$ cat src/rtl/vector_sweep_ctrl.sv
// Sweeps a stimulus vector over every N_WIDTH-bit value, lets each one settle,
// samples the single-bit DUT response and hands it out as a ready/valid record.
//
// state      | meaning
// -----------+-------------------------------------------------------------
// ST_IDLE    | waiting for start; dut_in parked at zero
// ST_SETTLE  | holding dut_in while the settle down-counter runs out
// ST_CAPTURE | latching dut_out and dut_in into the record registers
// ST_EMIT    | rec_valid high until the consumer accepts the record
// ST_DONE    | one-cycle done pulse after the all-ones vector is accepted
module vector_sweep_ctrl #(
    parameter int N_WIDTH = 5,
    parameter int SETTLE  = 1
) (
    input  logic               CK,
    input  logic               reset,
    input  logic               start,
    input  logic               abort,
    output logic [N_WIDTH-1:0] dut_in,
    input  logic               dut_out,
    output logic               rec_valid,
    input  logic               rec_ready,
    output logic [N_WIDTH-1:0] rec_vector,
    output logic               rec_bit,
    output logic               busy,
    output logic               done,
    output logic [N_WIDTH:0]   ones_count
);

    localparam logic [7:0]       SETTLE_LD = 8'(SETTLE);
    localparam logic [N_WIDTH:0] ONES_MAX  = {1'b1, {N_WIDTH{1'b0}}};

    typedef enum logic [2:0] {
        ST_IDLE,
        ST_SETTLE,
        ST_CAPTURE,
        ST_EMIT,
        ST_DONE
    } state_t;

    state_t     state;
    state_t     state_nxt;
    logic [7:0] settle_cnt;

    logic start_sweep;
    logic settle_ld;
    logic clr_vec;
    logic inc_vec;
    logic capture;
    logic count_one;

    always_ff @(posedge CK or posedge reset) begin
        if (reset) begin
            state <= ST_IDLE;
        end else begin
            state <= state_nxt;
        end
    end

    always_comb begin
        state_nxt   = state;
        start_sweep = 1'b0;
        settle_ld   = 1'b0;
        clr_vec     = 1'b0;
        inc_vec     = 1'b0;
        capture     = 1'b0;
        count_one   = 1'b0;
        case (state)
            ST_IDLE: begin
                // abort is meaningless here, so a coincident start still wins
                if (start) begin
                    start_sweep = 1'b1;
                    settle_ld   = 1'b1;
                    clr_vec     = 1'b1;
                    state_nxt   = ST_SETTLE;
                end
            end
            ST_SETTLE: begin
                if (abort) begin
                    clr_vec   = 1'b1;
                    state_nxt = ST_IDLE;
                end else if (settle_cnt <= 8'd1) begin
                    state_nxt = ST_CAPTURE;
                end
            end
            ST_CAPTURE: begin
                if (abort) begin
                    clr_vec   = 1'b1;
                    state_nxt = ST_IDLE;
                end else begin
                    capture   = 1'b1;
                    state_nxt = ST_EMIT;
                end
            end
            ST_EMIT: begin
                if (abort) begin
                    clr_vec   = 1'b1;
                    state_nxt = ST_IDLE;
                end else if (rec_ready) begin
                    count_one = rec_bit;
                    if (dut_in == '1) begin
                        state_nxt = ST_DONE;
                    end else begin
                        inc_vec   = 1'b1;
                        settle_ld = 1'b1;
                        state_nxt = ST_SETTLE;
                    end
                end
            end
            ST_DONE: begin
                clr_vec   = 1'b1;
                state_nxt = ST_IDLE;
            end
            default: begin
                clr_vec   = 1'b1;
                state_nxt = ST_IDLE;
            end
        endcase
    end

    always_ff @(posedge CK or posedge reset) begin
        if (reset) begin
            settle_cnt <= 8'd0;
            dut_in     <= '0;
            rec_vector <= '0;
            rec_bit    <= 1'b0;
            ones_count <= '0;
        end else begin
            if (settle_ld) begin
                settle_cnt <= SETTLE_LD;
            end else if (state == ST_SETTLE && settle_cnt != 8'd0) begin
                settle_cnt <= settle_cnt - 8'd1;
            end

            if (clr_vec) begin
                dut_in <= '0;
            end else if (inc_vec) begin
                dut_in <= dut_in + 1'b1;
            end

            if (start_sweep) begin
                ones_count <= '0;
            end else if (count_one && ones_count != ONES_MAX) begin
                ones_count <= ones_count + 1'b1;
            end

            if (capture) begin
                rec_bit    <= dut_out;
                rec_vector <= dut_in;
            end
        end
    end

    assign rec_valid = (state == ST_EMIT);
    assign busy      = (state != ST_IDLE);
    assign done      = (state == ST_DONE);

endmodule

$ cat config.mk
export PLATFORM = asap7
export DESIGN_NAME = vector_sweep_ctrl
export DESIGN_NICKNAME = d
export VERILOG_FILES = /design/src/rtl/vector_sweep_ctrl.sv
export SDC_FILE = /design/constraint.sdc
export NUM_CORES = 1
export LEC_CHECK = 0
export ABC_AREA = 1
export BUFFER_PORTS_ARGS = -buffer_cell BUFx2_ASAP7_75t_R
export CORE_UTILIZATION = 50
export CORNER = WC
export CTS_CLUSTER_DIAMETER = 30
export CTS_CLUSTER_SIZE = 20
export DETAILED_ROUTE_END_ITERATION = 16
export GPL_TIMING_DRIVEN = 0
export PLACE_DENSITY = 0.7
export SLEW_MARGIN = 15
export SYNTH_ARGS = -nofsm -noshare
export SYNTH_HDL_FRONTEND = slang
export SYNTH_SLANG_ARGS = --single-unit
$ cat constraint.sdc
# times in ps, capacitances in fF
create_clock -name CK -period 470 [get_ports CK]
set_input_delay 94 -clock CK [delete_from_list [all_inputs] [get_ports CK]]
set_output_delay 94 -clock CK [all_outputs]
set_load 2 [all_outputs]
=== Word-level counts from Yosys, hierarchy flattened ===
Cells that the tools add are included.

* Bits in registers: 28
* Input bits: 6
* Output and inout bits: 20
* Word-level logic and storage cells: 57

* Add/subtract/negate cells: 3
* Order comparisons: 1
* Eq/ne operators: 9
* Multiplexer cells: 28
* Reductions and logical operators: 10

{| class="wikitable"
|+ Operator list
! cell !! count
|-
| 2-to-1 mux 3 bit || 6
|-
| 2-to-1 mux 8 bit || 2
|-
| 2-to-1 mux 1 bit || 12
|-
| 2-to-1 mux 6 bit || 2
|-
| one-hot mux 3 bit (4 select lines) || 1
|-
| 2-to-1 mux 5 bit || 2
|-
| less-or-equal comparator 8 x 1 -> 1 bit, second input constant || 1
|-
| nonzero test 8 bit || 1
|-
| subtractor 8 x 1 -> 8 bit, second input constant || 1
|-
| adder 6 x 1 -> 6 bit, second input constant || 1
|-
| == test 3 x 2 -> 1 bit, second input constant || 2
|-
| != test 6 bit, second input constant || 1
|-
| nonzero test 2 bit || 3
|-
| adder 5 x 1 -> 5 bit, second input constant || 1
|-
| == test 5 bit, second input constant || 1
|-
| one-hot mux 1 bit (2 select lines) || 2
|-
| == test 3 x 1 -> 1 bit, second input constant || 1
|-
| == test 3 bit, second input constant || 1
|-
| zero test 3 bit || 1
|-
| != test 3 x 2 -> 1 bit, second input constant || 1
|-
| != test 3 bit, second input constant || 1
|-
| AND reduction 3 bit || 1
|-
| nonzero test 3 bit || 1
|-
| OR reduction 3 bit || 1
|-
| other kinds (3) || 4
|}

=== Logic depth before layout (Yosys ltp) ===
Gate-level depths: netlist of the first run.

* Depth after elaboration: 7
* Mapped depth: 8
* Gate-level depth less buffers: 7

=== Worst setup path after synthesis of the first run ===
OpenSTA, ideal clock, no wires.

* Path kind: register to register
* Start: register state[0]
* End: register settle_cnt[6]
* Library setup time: 41.1 ps
* Arrival time: 368.0 ps
* Required time: 428.9 ps
* Path slack: 61.0 ps
* Stages on the path, launching flop included: 8
* Path buffers: 0
* Period minus slack after synthesis: 409.0 ps
* Cell sequence: DFFASRHQNx1 -> INVx1 -> NAND3x1 -> AOI21x1 -> NAND2x1 -> NOR2x1 -> INVx1 -> AOI21x1

* Cells in the longest elaborated chain, start to end: 3
* Elaborated cells between the ends (all ways): 7
* Those cells by class: 2 x eq/ne; 2 x mux; 3 x reduce/logical

{| class="wikitable"
|+ RTL lines
! element !! RTL line !! RTL
|-
| from (decl) || 41 || <nowiki>state_t state;</nowiki>
|-
| from (signal assigned) || 56 || <nowiki>state <= state_nxt;</nowiki>
|-
| == test 3 x 2 -> 1 bit (tied with other cells) || 68 || <nowiki>case (state)</nowiki>
|-
| one-hot mux 1 bit (2 select lines) or logical AND 1 bit (tied branches) || 68, 131 ||
|-
| 2-to-1 mux 8 bit or nonzero test 2 bit (tied branches) || - ||
|-
| to (signal assigned) || 132 || <nowiki>settle_cnt <= settle_cnt - 8'd1;</nowiki>
|-
| to (decl) || 43 || <nowiki>logic [7:0] settle_cnt;</nowiki>
|}

Several ways; a longest one is shown, not always the timed one.
A chain may end at the register's enable or synchronous reset.

=== Worst setup path after layout of the first run ===
* Start: register state[0]
* End: output port busy

* Cells in the longest elaborated chain, start to end: 1

{| class="wikitable"
|+ RTL lines
! element !! RTL line !! RTL
|-
| nonzero test 3 bit || 155 || <nowiki>assign busy = (state != ST_IDLE);</nowiki>
|-
| to (decl) || 25 || <nowiki>output logic busy,</nowiki>
|}

No other way between the ends.

==> results.toml, run 1 <==
[placed_design]
port_buffers = 24
dpl.cell_count = 305
hpwlAfterDp_um = 338
pre_cts_ws_ps = 29.8
place.gp.congestion = 0.542

[logic_synthesis]
ys_types = 25
synthCells = 200
synth_top_area_share_pct = 39.8
netlist_top_cells_area = "DFFASRHQNx1, NAND2x1, NOR2x1, OAI21x1, AOI21x1"
syn_area_um2 = 26.6
yosysTopAreaCell = "DFFASRHQNx1"
ys_warn_count = 1
synth_seq_cells = 28
yosysMostFrequentCell = "NAND2x1"
syn_area_per_cell_um2 = 0.133
ys_async_sr_fraction_pct = 100
seq_area_frac_synth_pct = 39.8
synth-main-ff-cell = "DFFASRHQNx1"
synthTopCellsByCount = "NAND2x1, INVx1, DFFASRHQNx1"

[cts]
clock_path_buffers = 2
h-tree-depth = 1
clkSlewWorstSetupHoldPaths_ps = 77
insertion_delay_ps = 80
cts_resized = 0
cts_inserted_buffers = 3
cts_root_buf = "BUFx2"
cts.sink_count = 28
cts_tree = "built"

[setup_path]
critPathLaunchType = "flop"
crit_path_max_fanout = 4
critPathCaptureType = "output port"
r2r_cells = 6
path_class = "flop to output port"
worst_ep_arrival_time_ps = 350
cp.required_ps = 376

[timing]
fmaxAchievable_mhz = 2250
rsz0062_at_grt = "false"
worst_slack_ps = 26.3
period_needed_ps = 444
fin_crit_sh_pct = 94.4
setup-tns-final_ps = 0
tightestPinTransition_ps = 164
hold_viol_final = 0
slew_headroom_pct = 48.9
drv_slew = 0
fin_skew_ps = 10.9
setup_violations = 0

[finish]
drive_above_1_share_pct = 24.4
final_net_count = 269
final_util_pct = 63.3
fin_cells = 314
syn_to_final_growth_pct = 20.7
diodes = 0
fillers = 301

[routing]
wl_per_cell_um = 1.32
drtIter0Drc = 18
routed_wl_um = 413
dr.pass1.iters = 2
viasPerCell = 5.52
drc = 0
ant_nets = 0
route.vias.total = 1733

[pwr]
p_leak_nw = 319
peakVddDrop_mv = 1.84
powerDensity_nw_per_um2 = 7530

[floorplan]
initial_core_util_pct = 52.4
ios = 26
die_area_um2 = 86.5
dieWidth_um = 9.30
die_y_um = 9.30
core_area_um2 = 50.8
fp-row-count = 26

[run]
drv_cap = 0

[min_path]
hold_path.class = "input pin to async pin"

[global_route]
grt_overflow_total = 0
track_usage_pct = 6.32
grt_max_degree = 16
grt_pass1_vias = 1610
grt_pass1_wl_um = 721

[outcome]
outcome = "complete, no violations"
final timing paths:
check                      slack (ps)             to     startpoint
max in group asynchronous         345  settle_cnt[4]          reset
max reg2reg                        40  settle_cnt[0]       state[2]
min in group CK                    34        rec_bit        dut_out
max                                26           busy       state[0]
min                                 6  rec_vector[2]          reset
min reg2reg                        97  settle_cnt[7]  settle_cnt[7]
cell type report:
type,instances,area [µm²],area share (%)
multi-input combinational,130,13.9,43.3
sequential,28,10.6,33.0
timing repair buffer,31,2.41,7.48
inverter,38,1.78,5.53
tap,52,1.52,4.72
tie,28,1.22,3.81
clock buffer,4,0.394,1.22
buffer,3,0.306,0.952
worst max-delay path: stages, from the launching register on:
cell and delay [ps]:
DFFASRHQNx1 132, NAND2x2 44, NOR2x2 33, INVx1 26, BUFx2 36
logic make-up (layout without fill, tap and decap cells):
family / Yosys count / in the layout / synth area share, %
flip-flops: 28 / 28 / 39.8
XOR/XNOR: 5 / 5 / 3.01
AND/OR/NAND/NOR: 85 / 85 / 32.5
other: 1 / 28 / 0.164
AO/OA/AOI/OAI: 40 / 40 / 16.7
buffers and inverters: 41 / 76 / 7.77
layout by cell type (no fill, tap or decap):
| cell type | n |
|---|---|
| AND3x1 | 4 |
| OAI21x1 | 15 |
| NOR2x1 | 26 |
| INVx2 | 8 |
| OR2x4 | 1 |
| BUFx2 | 33 |
| BUFx6f | 3 |
| NOR3x1 | 4 |
| OR3x1 | 2 |
| AO31x2 | 1 |
| INVx1 | 30 |
| AND2x2 | 3 |
| NOR2x2 | 3 |
| XNOR2x2 | 1 |
| BUFx3 | 1 |
| AOI21x1 | 12 |
| NAND3x1 | 7 |
| AO21x1 | 10 |
| NAND2x1 | 32 |
| XOR2x2 | 4 |
| OA21x2 | 2 |
| TIEHIx1 | 28 |
| NAND2x2 | 2 |
| BUFx8 | 1 |
| OR2x6 | 1 |
| DFFASRHQNx1 | 28 |
per-stage QoR:
step	power (mW)	cell area [µm²]	hold slack, ps
2_1_floorplan	0.195	27.8	93.9
3_3_place_gp	0.214	31.1	98.1
3_5_place_dp	0.215	31.4	99.8
4_1_cts	0.243	31.9	6.01
5_1_grt	0.253	32.1	2.45
6_report	0.242	32.1	5.98
routing by layer:
layer	vias to the layer above	track usage, %	wire length (µm)
M3	61	11.4	192
M4	16	1.45	22
M5	0	1.96	11
M7	-	0	0
M6	0	0	0
M1	711	-	-
M2	945	16.2	187
sequential cells by signal, summed over array words and instances, names as in the netlist:
register and flops:
ones_count 6, state 3, rec_vector 5, settle_cnt 8, rec_bit 1, dut_in 5
what timing repair did:
action	4_1_cts	5_1_grt
endpoints found under the setup margin	1	1
hold buffers	0	0
setup buffers	1	4
report_power, final:
part / internal (mW) / total, mW / switching (mW)
logic: 0.0589 / 0.145 / 0.0854
registers: 0.0585 / 0.0701 / 0.0115
clock network: 0.0108 / 0.0274 / 0.0166
Power figures use the tool's default switching activity.
==> inputs of run 2 (changes only) <==
- clock period: 470 -> 460 ps (I/O delays scaled with it)
==> results.toml, run 2 (synthesized netlist as in run 1, its figures left out) <==
[outcome]
outcome = "complete, no violations"

[setup_path]
r2r_end = "settle_cnt[0]"
reg2reg_slack_ps = 29
worstReg2RegStart = "state[2]"
r2r_cells = 6
worst_ep_arrival_time_ps = 347
critPathCaptureType = "output port"
cpPeakStageDelay_ps = 131
crit_path_max_fanout = 5
critPathLaunchType = "flop"
path_cells = "INVx2, NOR2x2, INVx1, BUFx2"
crit_buf_inv = 3
path_delay_family = "flip-flops"
cp.required_ps = 368
crit_slowest_cell = "DFFASRHQNx1"
path_class = "flop to output port"

[min_path]
hold_path.class = "input pin to async pin"

[cts]
cts_tree = "built"
cts.sink_count = 28
insertion_delay_ps = 79
clkSlewWorstSetupHoldPaths_ps = 75
cts_inserted_buffers = 3
cts_root_buf = "BUFx2"
h-tree-depth = 1
clock_path_buffers = 2
cts_resized = 0
postCtsHoldBufs = 0

[finish]
diodes = 0
top_regs = "settle_cnt x8, ones_count x6"
drive_above_1_share_pct = 25.0
layout_commonest_cell = "BUFx2"
syn_to_final_growth_pct = 21.2
regMostFlops = "settle_cnt"
layout_common_cells = "BUFx2, NAND2x1, INVx1"
final_net_count = 271
largest_register_ffs = 8
fin_cells = 316

[routing]
highest_layer = "M5"
m2_length_um = 186
drtIter0Drc = 14
drc = 0
route.m4.wl_um = 26
wl_per_cell_um = 1.31
route.vias.total = 1751
ant_nets = 0
routed_wl_um = 414
dr.pass1.iters = 2
viasPerCell = 5.54
wl_m3_um = 191

[floorplan]
ios = 26
core_area_um2 = 50.8
die_y_um = 9.30
initial_core_util_pct = 52.4
die_area_um2 = 86.5
fp-row-count = 26
dieWidth_um = 9.30

[timing]
fin_crit_sh_pct = 95.4
hold_viol_final = 0
tightestPinTransition_ps = 164
drv_slew = 0
fin_skew_ps = 10.8
whs_ps = 5.22
setup_violations = 0
period_needed_ps = 439
slew_headroom_pct = 48.9
fmaxAchievable_mhz = 2280

[placed_design]
hpwlAfterDp_um = 338
dpl.cell_count = 305
place.gp.congestion = 0.542
port_buffers = 24

[pwr]
p_leak_nw = 321
peakVddDrop_mv = 1.93
powerDensity_nw_per_um2 = 7730

[global_route]
track_usage_pct = 6.32
grt_pass1_vias = 1610
grt_pass1_wl_um = 721
grt_overflow_total = 0
grt_max_degree = 16

[run]
drv_cap = 0
## run 2: changes by cell type in the layout (fill, tap and decap cells not counted), sizes merged
cell / delta
BUF: +2
## run 2: where the power goes
group	switching [mW]	internal (mW)
Combinational	0.0878	0.0624
Clock	0.0166	0.0110
Sequential	0.0116	0.0598
Total	0.116	0.133
## run 2: through the flow
step | instance area (µm²) | setup slack [ps] | TNS (ps) | power, mW | utilization (%)
finish | 32.3 | 21.0 | 0 | 0.250 | 63.6
global route | 32.3 | -0.987 | -0.987 | 0.262 | 63.6
CTS | 31.9 | 1.44 | 0 | 0.248 | 62.7
detailed placement | 31.4 | 19.8 | 0 | 0.219 | 61.8
global placement | 31.1 | 25.4 | 0 | 0.218 | 61.2
floorplan | 27.8 | 51.0 | 0 | 0.199 | -
## run 2: what timing repair did
action | in CTS | in global routing
setup buffers | 1 | 6
endpoints found under the setup margin | 1 | 1
pin swaps | 0 | 1
## run 2: cell type report
type	instances	area [µm²]
repair buffers	33	2.55
flip-flops and latches	28	10.6
inverters	38	1.78
clock buffers	4	0.394
fillers	304	18.5
plain buffers	3	0.306
multi-input cells	130	13.9
well taps	52	1.52
tie cells	28	1.22
## run 2: how the worst max path moves through the flow
stage,startpoint,to,slack (ps),cells past startpoint
after floorplan,state[0],settle_cnt[6],51,7
after global placement,state[0],settle_cnt[6],25,7
after detailed placement,state[0],settle_cnt[6],20,7
after CTS,state[2],busy,1,4
after global routing,state[2],busy,-1,4
final,state[2],busy,21,4
## run 2: metal layers
metal	global-route usage (%)	vias up
M7	0	-
M3	11.4	69
M5	1.96	0
M6	0	0
M2	16.2	951
M1	-	715
M4	1.45	16
==> inputs of run 3 (changes only) <==
- RECOVER_POWER: default -> 50
==> results.toml, run 3 (synthesized netlist as in run 1, its figures left out) <==
[timing]
tightestPinTransition_ps = 164
setup-tns-final_ps = 0
hold_viol_final = 0
worst_slack_ps = 20.8
drv_slew = 0
whs_ps = 15.0
period_needed_ps = 439
setup_violations = 0
fmaxAchievable_mhz = 2280
slew_headroom_pct = 48.9
fin_skew_ps = 10.9
fin_crit_sh_pct = 95.5

[finish]
fin_cells = 316
layout_commonest_cell = "BUFx2"
layout_common_cells = "BUFx2, NAND2x1, INVx1"
final_net_count = 271
syn_to_final_growth_pct = 20.6
diodes = 0
regMostFlops = "settle_cnt"
top_regs = "settle_cnt x8, ones_count x6"
largest_register_ffs = 8
drive_above_1_share_pct = 24.2
final_util_pct = 63.2

[floorplan]
dieWidth_um = 9.30
initial_core_util_pct = 52.4
fp-row-count = 26
die_y_um = 9.30
core_area_um2 = 50.8
die_area_um2 = 86.5
ios = 26

[routing]
routed_wl_um = 415
dr.pass1.iters = 4
viasPerCell = 5.59
drc = 0
wl_per_cell_um = 1.31
drtIter0Drc = 14
route.vias.total = 1767
wl_m3_um = 191
ant_nets = 0
m2_length_um = 183
route.m4.wl_um = 28

[setup_path]
r2r_cells = 6
crit_path_max_fanout = 5
critPathCaptureType = "output port"
reg2reg_slack_ps = 29
path_cells = "INVx2, NOR2x2, INVx1, BUFx2"
cp.required_ps = 368
cpPeakStageDelay_ps = 131
crit_slowest_cell = "DFFASRHQNx1"
worstSetupEndpoint = "busy"
worst_ep_arrival_time_ps = 347
path_class = "flop to output port"
critPathLaunchType = "flop"
worstReg2RegStart = "state[2]"
r2r_end = "settle_cnt[0]"
startpoint = "state[2]"

[global_route]
grt_overflow_total = 0
grt_pass1_wl_um = 721
grt_pass1_vias = 1610
grt_max_degree = 16
track_usage_pct = 6.32

[run]
drv_cap = 0

[placed_design]
pre_cts_ws_ps = 19.8
hpwlAfterDp_um = 338
dpl.cell_count = 305
port_buffers = 24
place.gp.congestion = 0.542

[cts]
cts_root_buf = "BUFx2"
cts_tree = "built"
insertion_delay_ps = 79
clock_path_buffers = 2
cts_inserted_buffers = 3
h-tree-depth = 1
cts_resized = 0
postCtsHoldBufs = 0
cts.sink_count = 28
clkSlewWorstSetupHoldPaths_ps = 76

[pwr]
p_leak_nw = 316
powerDensity_nw_per_um2 = 7760
peakVddDrop_mv = 1.93

[min_path]
hold_path.class = "input pin to async pin"

[outcome]
outcome = "complete, no violations"
-- run 3: cell count changes in the layout (fill, tap and decap cells not counted) --
cell,delta
INVx2,-2
BUFx2,+2
INVx1,+2
BUFx6f,-2
-- run 3: worst min-delay path by stage --
stage,start,to,slack [ps],cells after the start
3_3_place_gp,settle_cnt[7],settle_cnt[7],98,1
2_1_floorplan,settle_cnt[7],settle_cnt[7],94,1
3_5_place_dp,settle_cnt[7],settle_cnt[7],100,1
6_report,reset,rec_vector[4],15,2
4_1_cts,reset,rec_vector[2],4,2
5_1_grt,reset,rec_vector[4],13,2
-- run 3: area by class of cell --
class / instances / area (µm²)
Buffer: 3 / 0.306
Multi-Input combinational cell: 130 / 13.9
Inverter: 38 / 1.75
Tap cell: 52 / 1.52
Timing Repair Buffer: 33 / 2.41
Clock buffer: 4 / 0.394
Tie cell: 28 / 1.22
Fill cell: 310 / 18.7
Sequential cell: 28 / 10.6
-- run 3: routing by layer --
metal	GRT usage [%]	part of all wire, %	up-vias
M6	0	0	0
M7	0	0	-
M4	1.45	6.7	16
M2	16.2	44	962
M1	-	-	715
M5	1.96	2.7	0
M3	11.4	46	74
-- run 3: power breakdown --
group / internal (mW) / leakage, nW / total [mW] / switching, mW
clock network: 0.0110 / 6.13 / 0.0277 / 0.0167
logic: 0.0621 / 254 / 0.150 / 0.0878
registers: 0.0598 / 55.6 / 0.0714 / 0.0115
total: 0.133 / 316 / 0.249 / 0.116
-- run 3: critical path: cells and delay by family, from the launching register on --
| family | cells | cell delay (ps) |
|---|---|---|
| DFF | 1 | 131 |
| buffers and inverters | 3 | 104 |
| and+or+nand+nor | 1 | 35 |
-- run 3: what timing repair did --
action / in CTS / in global routing
pin swaps: 0 / 1
setup buffers: 1 / 6
endpoints found under the setup margin: 1 / 1
-- run 3: stage by stage --
step | instance area (µm²) | total power [mW]
after CTS | 31.9 | 0.248
final | 32.1 | 0.249
after global placement | 31.1 | 0.218
after detailed placement | 31.4 | 0.219
after floorplan | 27.8 | 0.199
after global routing | 32.1 | 0.261
